==> src/rtl/reg_bus_arbiter.sv <==
// Two-port register bus arbiter: a core (A) and a host/debug (B) requester share one
// register bus with round-robin grant and a single outstanding read.
module reg_bus_arbiter #(
  parameter int INDEX_WIDTH = 7,
  parameter int DATA_WIDTH  = 16
) (
  input  logic                   clk,
  input  logic                   reset,
  input  logic                   a_valid,
  input  logic                   a_write,
  input  logic [INDEX_WIDTH-1:0] a_index,
  input  logic [DATA_WIDTH-1:0]  a_wdata,
  output logic                   a_ready,
  output logic                   a_rsp_valid,
  output logic [DATA_WIDTH-1:0]  a_rsp_data,
  input  logic                   b_valid,
  input  logic                   b_write,
  input  logic [INDEX_WIDTH-1:0] b_index,
  input  logic [DATA_WIDTH-1:0]  b_wdata,
  output logic                   b_ready,
  output logic                   b_rsp_valid,
  output logic [DATA_WIDTH-1:0]  b_rsp_data,
  output logic [INDEX_WIDTH-1:0] register_index,
  output logic                   register_read,
  output logic                   register_write,
  output logic [DATA_WIDTH-1:0]  register_write_value,
  input  logic [DATA_WIDTH-1:0]  register_read_value
);

  typedef enum logic {IDLE, READ_WAIT} state_t;

  state_t                state, state_next;
  logic                  last_grant;  // 0 = A, 1 = B
  logic                  owner;
  logic [DATA_WIDTH-1:0] a_rsp_hold, b_rsp_hold;
  logic                  issue, issue_read, grant_b;

  always_comb begin
    state_next           = state;
    a_ready              = 1'b0;
    b_ready              = 1'b0;
    a_rsp_valid          = 1'b0;
    b_rsp_valid          = 1'b0;
    register_read        = 1'b0;
    register_write       = 1'b0;
    register_index       = '0;
    register_write_value = '0;
    issue                = 1'b0;
    issue_read           = 1'b0;
    grant_b              = 1'b0;
    if (!reset) begin
      case (state)
        IDLE: begin
          if (a_valid || b_valid) begin
            issue   = 1'b1;
            // B wins only when alone or when A was served most recently.
            grant_b = b_valid && (!a_valid || !last_grant);
            if (grant_b) begin
              b_ready              = 1'b1;
              register_index       = b_index;
              register_write       = b_write;
              register_read        = !b_write;
              register_write_value = b_write ? b_wdata : '0;
            end else begin
              a_ready              = 1'b1;
              register_index       = a_index;
              register_write       = a_write;
              register_read        = !a_write;
              register_write_value = a_write ? a_wdata : '0;
            end
            issue_read = register_read;
            if (issue_read) state_next = READ_WAIT;
          end
        end
        READ_WAIT: begin
          a_rsp_valid = !owner;
          b_rsp_valid = owner;
          state_next  = IDLE;
        end
        default: state_next = IDLE;
      endcase
    end
  end

  assign a_rsp_data = a_rsp_valid ? register_read_value : a_rsp_hold;
  assign b_rsp_data = b_rsp_valid ? register_read_value : b_rsp_hold;

  always_ff @(posedge clk) begin
    if (reset) begin
      state      <= IDLE;
      last_grant <= 1'b1;
      owner      <= 1'b0;
      a_rsp_hold <= '0;
      b_rsp_hold <= '0;
    end else begin
      state <= state_next;
      if (issue)       last_grant <= grant_b;
      if (issue_read)  owner      <= grant_b;
      if (a_rsp_valid) a_rsp_hold <= register_read_value;
      if (b_rsp_valid) b_rsp_hold <= register_read_value;
    end
  end

endmodule

==> config.mk <==
export PLATFORM = ihp-sg13g2
export DESIGN_NAME = reg_bus_arbiter
export DESIGN_NICKNAME = d
export VERILOG_FILES = /design/src/rtl/reg_bus_arbiter.sv
export SDC_FILE = /design/constraint.sdc
export NUM_CORES = 1
export LEC_CHECK = 0
export BUFFER_PORTS_ARGS = -buffer_cell sg13g2_buf_2
export CAP_MARGIN = 5
export CELL_PAD_IN_SITES_DETAIL_PLACEMENT = 0
export CELL_PAD_IN_SITES_GLOBAL_PLACEMENT = 2
export CORE_AREA = 20 20 104 189
export CTS_CLUSTER_DIAMETER = 150
export DETAILED_ROUTE_END_ITERATION = 6
export DIE_AREA = 0 0 124 209
export MAX_ROUTING_LAYER = Metal4
export PLACE_DENSITY_LB_ADDON = 0.05
export SYNTH_ARGS = -nofsm -noshare
export SYNTH_HDL_FRONTEND = slang
export SYNTH_SLANG_ARGS = --single-unit
==> constraint.sdc <==
create_clock -name clk -period 1.3 [get_ports clk]
set_input_delay 0.065 -clock clk [delete_from_list [all_inputs] [get_ports clk]]
set_output_delay 0.065 -clock clk [all_outputs]
set_load 0.05 [all_outputs]
==> results of run 1 <==
synthesized netlist by cell type:
| cell | number | area, µm² |
|---|---|---|
| nand2_1 | 18 | 131 |
| mux2_1 | 16 | 290 |
| nand3b_1 | 1 | 12.7 |
| nor2_2 | 1 | 10.9 |
| and4_1 | 1 | 14.5 |
| a21o_1 | 1 | 12.7 |
| dfrbpq_1 | 35 | 1710 |
| nand4_1 | 34 | 370 |
| inv_1 | 22 | 120 |
| buf_1 | 8 | 58.1 |
| buf_4 | 3 | 43.5 |
| buf_2 | 11 | 99.8 |
| nor2b_1 | 1 | 9.07 |
| nor3_1 | 1 | 9.07 |
| nand3_1 | 10 | 90.7 |
| a21oi_1 | 27 | 245 |
| o21ai_1 | 41 | 372 |
| and2_1 | 18 | 163 |
| nand2b_1 | 2 | 18.1 |
| tiehi | 1 | 7.26 |
| buf_8 | 3 | 70.8 |
| inv_2 | 1 | 7.26 |
| inv_4 | 1 | 10.9 |
| nor2_1 | 4 | 29.0 |
| or2_1 | 1 | 9.07 |
layout by cell type, fill, tap and decap left out:
cell        n
buf_8       9
nor2_1      4
nand4_1    34
a21o_1      1
and4_1      1
or2_1       1
inv_1      27
nor2_2      1
nand3b_1    1
inv_2       1
nand2b_1    2
o21ai_1    41
buf_4       5
buf_2     134
nand3_1    10
tiehi      35
inv_4       1
mux2_1     16
nor2b_1     1
buf_1      26
nor3_1      1
a21oi_1    27
and2_1     18
nand2_1    17
dfrbpq_1   35
nand2_2     1
kinds of logic (layout without fill, tap and decap cells):
logic type | Yosys count | in the layout
AND/OR/NAND/NOR | 92 | 92
AO/OA/AOI/OAI | 69 | 69
buffers and inverters | 49 | 203
flip-flops | 35 | 35
multiplexers | 16 | 16
other | 1 | 35
layer usage:
layer	vias to the layer above	share of wire, %	wire length (µm)	GRT usage [%]
Metal2	1012	56	6450	16.7
Metal4	0	0.70	81	0
Metal3	24	43	5020	9.10
Metal1	1286	-	-	-
Metal5	-	0	0	-
worst max-delay path by stage:
stage	startpoint	end	slack, ns	cells past startpoint
after floorplan	state$_SDFF_PP0_	register_write_value[10]	0.25	5
after global placement	state$_SDFF_PP0_	b_rsp_data[1]	0.17	5
after detailed placement	state$_SDFF_PP0_	b_rsp_data[3]	0.14	5
after CTS	state$_SDFF_PP0_	register_write_value[14]	0.02	6
after global routing	state$_SDFF_PP0_	b_rsp_data[0]	-0.03	5
final	state$_SDFF_PP0_	b_rsp_data[3]	0.08	5
power groups by stage:
stage	combinational [µW]	sequential (µW)	clock [µW]
after detailed placement	439	1500	0
after floorplan	276	1500	0
after global placement	439	1500	0
after global routing	486	1490	892
after CTS	446	1490	854
final	447	1490	829
flip-flops by register name, summed over array words and instances (netlist names):
name	cells
owner	1
state	1
a_rsp_hold	16
b_rsp_hold	16
last_grant	1
worst max-delay path, delay by kind of cell (launching register included):
| kind | cells | cell delay [ns] |
|---|---|---|
| mux | 1 | 0.17 |
| simple gates | 1 | 0.14 |
| buf+inv | 3 | 0.47 |
| flops | 1 | 0.21 |
area by class of cell:
cell class | instances | share of cell area (%)
clock inverter | 5 | 0.485
clock buffer | 9 | 3.78
multi-input combinational | 177 | 31.9
timing repair buffer | 165 | 26.3
tie | 35 | 4.52
sequential | 35 | 30.5
inverter | 24 | 2.46
stage by stage:
step,std cells,setup WS (ns)
finish,450,0.0801
global route,450,-0.0306
CTS,450,0.0197
detailed placement,433,0.140
global placement,433,0.167
floorplan,296,0.245
what timing repair did:
item | in CTS | in global routing
hold endpoints to repair | 0 | 0
setup endpoints to repair | 23 | 35
gates resized for setup | 3 | 9
setup buffers | 3 | 0
cloned | 0 | 0
pin swaps | 1 | 0
==> impl_metrics.py, run 1 <==
metrics = {
    "floorplanning": {
        "die_area_um2": 25900,
        "ioPinCount": 129,
        "core_um2": 13900,
        "die_x_um": 124,
        "initial_core_util_pct": 28.2,
        "die_h_um": 209,
        "rows": 44,
        "num_tap_cells": 0,
    },
    "sta": {
        "drv_fanout": 0,
        "finalCritPeriodShare_pct": 93.8,
        "timing.fmax_mhz": 820,
        "skew_ns": 0.00200,
        "slew_headroom_pct": 91.1,
        "rsz0062_at_grt": "yes",
        "hold_violations": 0,
        "holdWs_ns": 0.0758,
        "setup_violations": 0,
        "maxSlewViolCount": 0,
        "fin_setup_tns_ns": 0,
        "worst_slew_pin_slew_ns": 0.224,
        "min_period_ns": 1.22,
    },
    "min_path": {
        "hp-class": "input port to flop",
        "hold_depth": 2,
        "hold_end": "a_rsp_hold[7]$_SDFF_PP0_",
        "hp-start": "reset",
    },
    "synthesis": {
        "synth_compound_area_share_pct": 16.1,
        "synthXorXnorAreaFrac_pct": 0,
        "syn_area_um2": 3920,
        "yosys_warnings": 1,
        "avgSynthCellArea_um2": 15.0,
        "ys_ff_latch": 35,
        "netlist_instances": 262,
        "yosysUniqueCellTypes": 25,
        "muxShareOfSynthArea_pct": 7.41,
        "yosysSeqAreaShare_pct": 43.8,
        "synth_comb_area_leader": "simple AND/OR/NAND/NOR gates",
        "synthSimpleGateAreaFrac_pct": 22.1,
    },
    "setup_path": {
        "cp_slowest_stage_delay_ns": 0.21,
        "ff2ff_path_depth": 5,
        "cpMostUsedCell": "buf_2",
        "path_class": "flop to output port",
        "start_kind": "flop",
        "r2r_setup_slack_ns": 0.27,
        "rr_startpoint": "state$_SDFF_PP0_",
        "required_ns": 1.24,
        "end_kind": "output port",
        "path_max_fanout": 7,
        "worstPathCellList": "buf_2, nand3b_1, buf_2, mux2_1, buf_2",
        "slowest_stage": "dfrbpq_1",
        "reg2reg_to": "b_rsp_hold[3]$_SDFF_PP0_",
        "worstPathArrival_ns": 1.15,
    },
    "route": {
        "via_per_inst": 5.16,
        "routedWlPerCell_um": 25.7,
        "vias": 2322,
        "first_iter_violations": 120,
        "ant_nets": 0,
        "remaining_drc_errors": 0,
        "drt_wl_total_um": 11600,
        "first_pass_iters": 4,
    },
    "clock_network": {
        "cts_max_level": 3,
        "tritoncts": "built",
        "clock_latency_ns": 0.17,
        "clockBufferDepth": 2,
        "root_buffer": "buf_8",
        "cts_buffers": 9,
        "clkSinkCount": 35,
        "ctsHoldBuffers": 0,
        "path_clk_slew_ns": 0.03,
    },
    "pwr": {
        "pwr-share-comb_pct": 16.2,
        "seq_power_share_pct": 53.9,
        "internal_power_uw": 2150,
        "switching_share_pct": 22.2,
        "vdd_ir_drop_max_uv": 3950,
        "clkPwrFrac_pct": 30.0,
        "leakagePower_uw": 0.534,
        "finalPower_uw": 2770,
        "p_sw_uw": 613,
        "powerDensity_nw_per_um2": 493,
    },
    "global_route": {
        "grt_pass1_wl_um": 17400,
        "grt_pass1_vias": 2495,
        "grt_max_degree": 9,
        "grt_use_total_pct": 8.65,
        "grt-ovfl-total": 0,
        "antenna_found_initial": 0,
    },
    "finish": {
        "design_area_um2": 5610,
        "final_core_util_pct": 40.4,
        "seq_area_um2": 1710,
        "areaGrowthSynthToFinish_pct": 43.2,
        "final_nets": 515,
        "multi_input_area_um2": 1790,
        "n_fill_cell": 953,
        "antenna_cells": 0,
        "drive_gt1_share_pct": 33.8,
    },
    "run": {
        "cap_violations": 0,
    },
    "placement": {
        "io_buffers": 128,
        "placed_area_um2": 5300,
        "dpl.hpwl_um": 9700,
        "place_congestion": 0.740,
    },
    "status": {
        "status": "completed",
    },
}
No activity file was read; power rests on OpenSTA's default activity.
==> run 2: changes to the inputs <==
==> constraint.sdc (replaced) <==
create_clock -name clk -period 1.5 [get_ports clk]
set_input_delay 0.075 -clock clk [delete_from_list [all_inputs] [get_ports clk]]
set_output_delay 0.075 -clock clk [all_outputs]
set_load 0.05 [all_outputs]
==> impl_metrics.py, run 2 (synthesized netlist as in run 1, its figures left out) <==
metrics = {
    "placement": {
        "place_inst": 429,
        "dpl.hpwl_um": 9730,
        "post-place-ws_ns": 0.320,
        "io_buffers": 128,
        "place_congestion": 0.744,
    },
    "clock_network": {
        "cts_buffers": 9,
        "clock_latency_ns": 0.17,
        "path_clk_slew_ns": 0.03,
        "clockBufferDepth": 2,
        "cts.repair.resized": 0,
        "clkSinkCount": 35,
        "tritoncts": "built",
        "postCtsSetupBuffers": 0,
        "ctsHoldBuffers": 0,
        "cts_max_level": 3,
        "root_buffer": "buf_8",
    },
    "finish": {
        "antenna_cells": 0,
        "fin_cells": 443,
        "areaGrowthSynthToFinish_pct": 40.9,
        "n_fill_cell": 975,
        "reg.largest.list": "a_rsp_hold (16), b_rsp_hold (16)",
        "final_nets": 508,
        "drive_gt1_share_pct": 32.1,
        "mostFrequentLayoutCells": "buf_2, o21ai_1, dfrbpq_1, tiehi, nand4_1",
        "final_common_cell": "buf_2",
    },
    "sta": {
        "setup_ws_ns": 0.127,
        "drv_fanout": 0,
        "slew_headroom_pct": 84.6,
        "fin_setup_tns_ns": 0,
        "maxSlewViolCount": 0,
        "holdWs_ns": 0.0776,
        "min_period_ns": 1.37,
        "worst_slew_pin_slew_ns": 0.387,
        "finalCritPeriodShare_pct": 91.5,
        "timing.fmax_mhz": 728,
        "hold_violations": 0,
        "skew_ns": 0.00283,
        "rsz0062_at_grt": "no",
        "setup_violations": 0,
    },
    "global_route": {
        "grt_pass1_wl_um": 17400,
        "grt_pass1_vias": 2477,
        "grt_use_total_pct": 8.58,
        "grt_max_degree": 9,
        "antenna_found_initial": 0,
        "grt-ovfl-total": 0,
    },
    "floorplanning": {
        "core_um2": 13900,
        "die_area_um2": 25900,
        "rows": 44,
        "ioPinCount": 129,
        "num_tap_cells": 0,
        "die_x_um": 124,
        "die_h_um": 209,
        "initial_core_util_pct": 28.2,
    },
    "pwr": {
        "leakagePower_uw": 0.538,
        "finalPower_uw": 2390,
        "powerDensity_nw_per_um2": 433,
        "vdd_ir_drop_max_uv": 2100,
    },
    "route": {
        "ant_nets": 0,
        "remaining_drc_errors": 0,
        "first_iter_violations": 100,
        "drt_wl_total_um": 11400,
        "vias": 2301,
        "first_pass_iters": 4,
        "routedWlPerCell_um": 25.8,
        "via_per_inst": 5.19,
    },
    "setup_path": {
        "slowest_stage": "nand4_1",
        "cp_top_family": "simple AND/OR/NAND/NOR gates",
        "path_max_fanout": 8,
        "start_kind": "flop",
        "worst-path-buf-inv": 2,
        "path_class": "flop to output port",
        "required_ns": 1.42,
        "end_kind": "output port",
        "worstPathArrival_ns": 1.30,
        "cpMostUsedCell": "buf_2",
        "cp_slowest_stage_delay_ns": 0.32,
        "worstPathCellList": "nor2_2, nand4_1, buf_2, o21ai_1, buf_2",
    },
    "status": {
        "status": "completed",
    },
    "min_path": {
        "hp-class": "input port to flop",
    },
    "run": {
        "cap_violations": 0,
    },
}
==> run 2: layout make-up <==
class	instances	area, µm²	share of cell area [%]
inverter	24	138	2.50
clock buffer	9	212	3.84
clock inverter	5	27.2	0.493
timing repair buffer	158	1390	25.1
multi-input combinational	177	1790	32.4
sequential	35	1710	31.1
tie	35	254	4.60
==> run 2: worst paths after layout <==
check	startpoint	cells past startpoint	end	slack [ns]
worst max register to register	state$_SDFF_PP0_	4	b_rsp_hold[0]$_SDFF_PP0_	0.45
worst max-delay path	state$_SDFF_PP0_	5	register_write_value[1]	0.13
worst min register to register	a_rsp_hold[10]$_SDFF_PP0_	2	a_rsp_hold[10]$_SDFF_PP0_	0.31
worst min-delay path	reset	2	a_rsp_hold[7]$_SDFF_PP0_	0.08
==> run 2: worst register-to-register path, stage delays in order, from the launching register on <==
cell and delay (ns):
dfrbpq_1 0.26, nand3b_1 0.18, buf_1 0.21, mux2_1 0.20
and2_1 0.09
==> run 2: where the power goes <==
| part | internal, µW | total (µW) | switching (µW) |
|---|---|---|---|
| logic | 122 | 376 | 253 |
| clock network | 450 | 723 | 273 |
| registers | 1290 | 1290 | 6.34 |
==> run 2: metrics by stage <==
stage,area [µm²],utilization (%)
floorplan,4170,-
global placement,5280,38.0
detailed placement,5280,38.0
CTS,5520,39.7
global route,5520,39.7
finish,5520,39.7
==> run 2: metal layers <==
metal / GRT usage (%) / vias to the layer above / routed length [µm]
Metal4: 0.0711 / 0 / 128
Metal5: - / - / 0
Metal2: 16.3 / 1016 / 6350
Metal1: - / 1267 / -
Metal3: 9.16 / 18 / 4950
==> run 3: changes to the inputs <==
--- a/config.mk
+++ b/config.mk
@@ -14,7 +14,8 @@
 export DETAILED_ROUTE_END_ITERATION = 6
 export DIE_AREA = 0 0 124 209
 export MAX_ROUTING_LAYER = Metal4
-export PLACE_DENSITY_LB_ADDON = 0.05
+export PLACE_DENSITY = 0.88
+export REMOVE_ABC_BUFFERS = 1
 export SYNTH_ARGS = -nofsm -noshare
 export SYNTH_HDL_FRONTEND = slang
 export SYNTH_SLANG_ARGS = --single-unit
==> impl_metrics.py, run 3 (synthesized netlist as in run 1, its figures left out) <==
metrics = {
    "sta": {
        "rsz0062_at_grt": "no",
        "fin_setup_tns_ns": 0,
        "setup_violations": 0,
        "maxSlewViolCount": 0,
        "min_period_ns": 1.36,
        "skew_ns": 0.00166,
        "slew_headroom_pct": 83.0,
        "setup_ws_ns": 0.143,
        "timing.fmax_mhz": 737,
        "hold_violations": 0,
        "finalCritPeriodShare_pct": 90.5,
        "drv_fanout": 0,
        "worst_slew_pin_slew_ns": 0.425,
    },
    "route": {
        "vias": 2367,
        "routedWlPerCell_um": 26.8,
        "first_iter_violations": 110,
        "ant_nets": 0,
        "via_per_inst": 5.34,
        "remaining_drc_errors": 0,
        "first_pass_iters": 4,
        "drt_wl_total_um": 11900,
    },
    "setup_path": {
        "reg2reg_to": "b_rsp_hold[5]$_SDFF_PP0_",
        "start_kind": "flop",
        "r2r_setup_slack_ns": 0.38,
        "path_max_fanout": 8,
        "required_ns": 1.42,
        "path_class": "flop to output port",
        "crit_start": "state$_SDFF_PP0_",
        "end_kind": "output port",
        "cpMostUsedCell": "buf_1",
        "worstPathCellList": "nor2_2, buf_1, buf_1, nand4_1, o21ai_1, buf_2",
        "ff2ff_path_depth": 4,
        "rr_startpoint": "state$_SDFF_PP0_",
        "cp_slowest_stage_delay_ns": 0.21,
        "slowest_stage": "dfrbpq_1",
        "worstPathArrival_ns": 1.28,
    },
    "finish": {
        "drive_gt1_share_pct": 31.8,
        "final_nets": 508,
        "areaGrowthSynthToFinish_pct": 40.7,
        "mostFrequentLayoutCells": "buf_2, o21ai_1, dfrbpq_1, tiehi, nand4_1",
        "reg.largest.list": "a_rsp_hold (16), b_rsp_hold (16)",
        "n_fill_cell": 938,
        "final_core_util_pct": 39.7,
        "final_common_cell": "buf_2",
        "antenna_cells": 0,
    },
    "global_route": {
        "grt_pass1_wl_um": 18000,
        "grt_use_total_pct": 8.92,
        "grt_max_degree": 9,
        "grt_pass1_vias": 2507,
        "antenna_found_initial": 0,
        "grt-ovfl-total": 0,
    },
    "clock_network": {
        "tritoncts": "built",
        "cts.repair.resized": 0,
        "cts_buffers": 9,
        "clkSinkCount": 35,
        "root_buffer": "buf_8",
        "clock_latency_ns": 0.17,
        "ctsHoldBuffers": 0,
        "cts_max_level": 3,
        "postCtsSetupBuffers": 0,
        "clockBufferDepth": 2,
        "path_clk_slew_ns": 0.03,
    },
    "status": {
        "status": "completed",
    },
    "pwr": {
        "vdd_ir_drop_max_uv": 1310,
        "powerDensity_nw_per_um2": 433,
        "leakagePower_uw": 0.543,
    },
    "floorplanning": {
        "die_x_um": 124,
        "core_um2": 13900,
        "ioPinCount": 129,
        "die_h_um": 209,
        "num_tap_cells": 0,
        "rows": 44,
        "initial_core_util_pct": 28.2,
        "die_area_um2": 25900,
    },
    "placement": {
        "place_congestion": 0.715,
        "post-place-ws_ns": 0.310,
        "io_buffers": 128,
        "dpl.hpwl_um": 10000,
    },
    "min_path": {
        "hold_end": "a_rsp_hold[0]$_SDFF_PP0_",
        "hold_depth": 3,
        "hp-class": "input port to flop",
        "hp-start": "register_read_value[0]",
    },
    "run": {
        "cap_violations": 0,
    },
}
run 3: how the worst max path moves through the flow:
stage	slack [ns]	endpoint	cells after the start
global placement	0.35	a_rsp_data[11]	6
global route	0.002	register_write_value[9]	6
CTS	0.11	register_write_value[0]	6
floorplan	-0.42	register_write_value[0]	3
detailed placement	0.31	register_write_value[0]	6
finish	0.14	register_write_value[0]	6
run 3: worst max-delay path, delay by kind of cell (launching register included):
family / cells / cell delay [ns]
AND/OR/NAND/NOR: 2 / 0.28
flip-flops: 1 / 0.21
buffers and inverters: 3 / 0.56
AO/OA/AOI/OAI: 1 / 0.07
run 3: layer usage:
metal / track usage (%) / vias up / wire length (µm)
Metal1: - / 1272 / -
Metal2: 17.2 / 1051 / 6520
Metal3: 9.39 / 44 / 5140
Metal4: 0 / 0 / 231
Metal5: - / - / 0
run 3: area by class of cell:
cell class                 instances  area (µm²)  area share [%]
inverter                          24         138            2.50
multi-input combinational        177        1790            32.4
timing repair buffer             158        1380            25.0
clock inverter                     5        27.2           0.494
sequential                        35        1710            31.1
clock buffer                       9         212            3.85
tie                               35         254            4.61
run 3: per-stage QoR:
step                cell area, µm²  power [µW]  instances  hold WS, ns
detailed placement            5270        1690        429        0.295
finish                        5510        2390        443        0.121
global route                  5510        2480        443        0.118
global placement              5270        1680        429        0.291
floorplan                     3890        1510        271        0.128
CTS                           5510        2410        443        0.111
run 3: power breakdown:
part	switching (µW)	internal [µW]	total [µW]
registers	5.68	1290	1290
clock network	262	450	712
logic	260	122	382
total	528	1860	2390
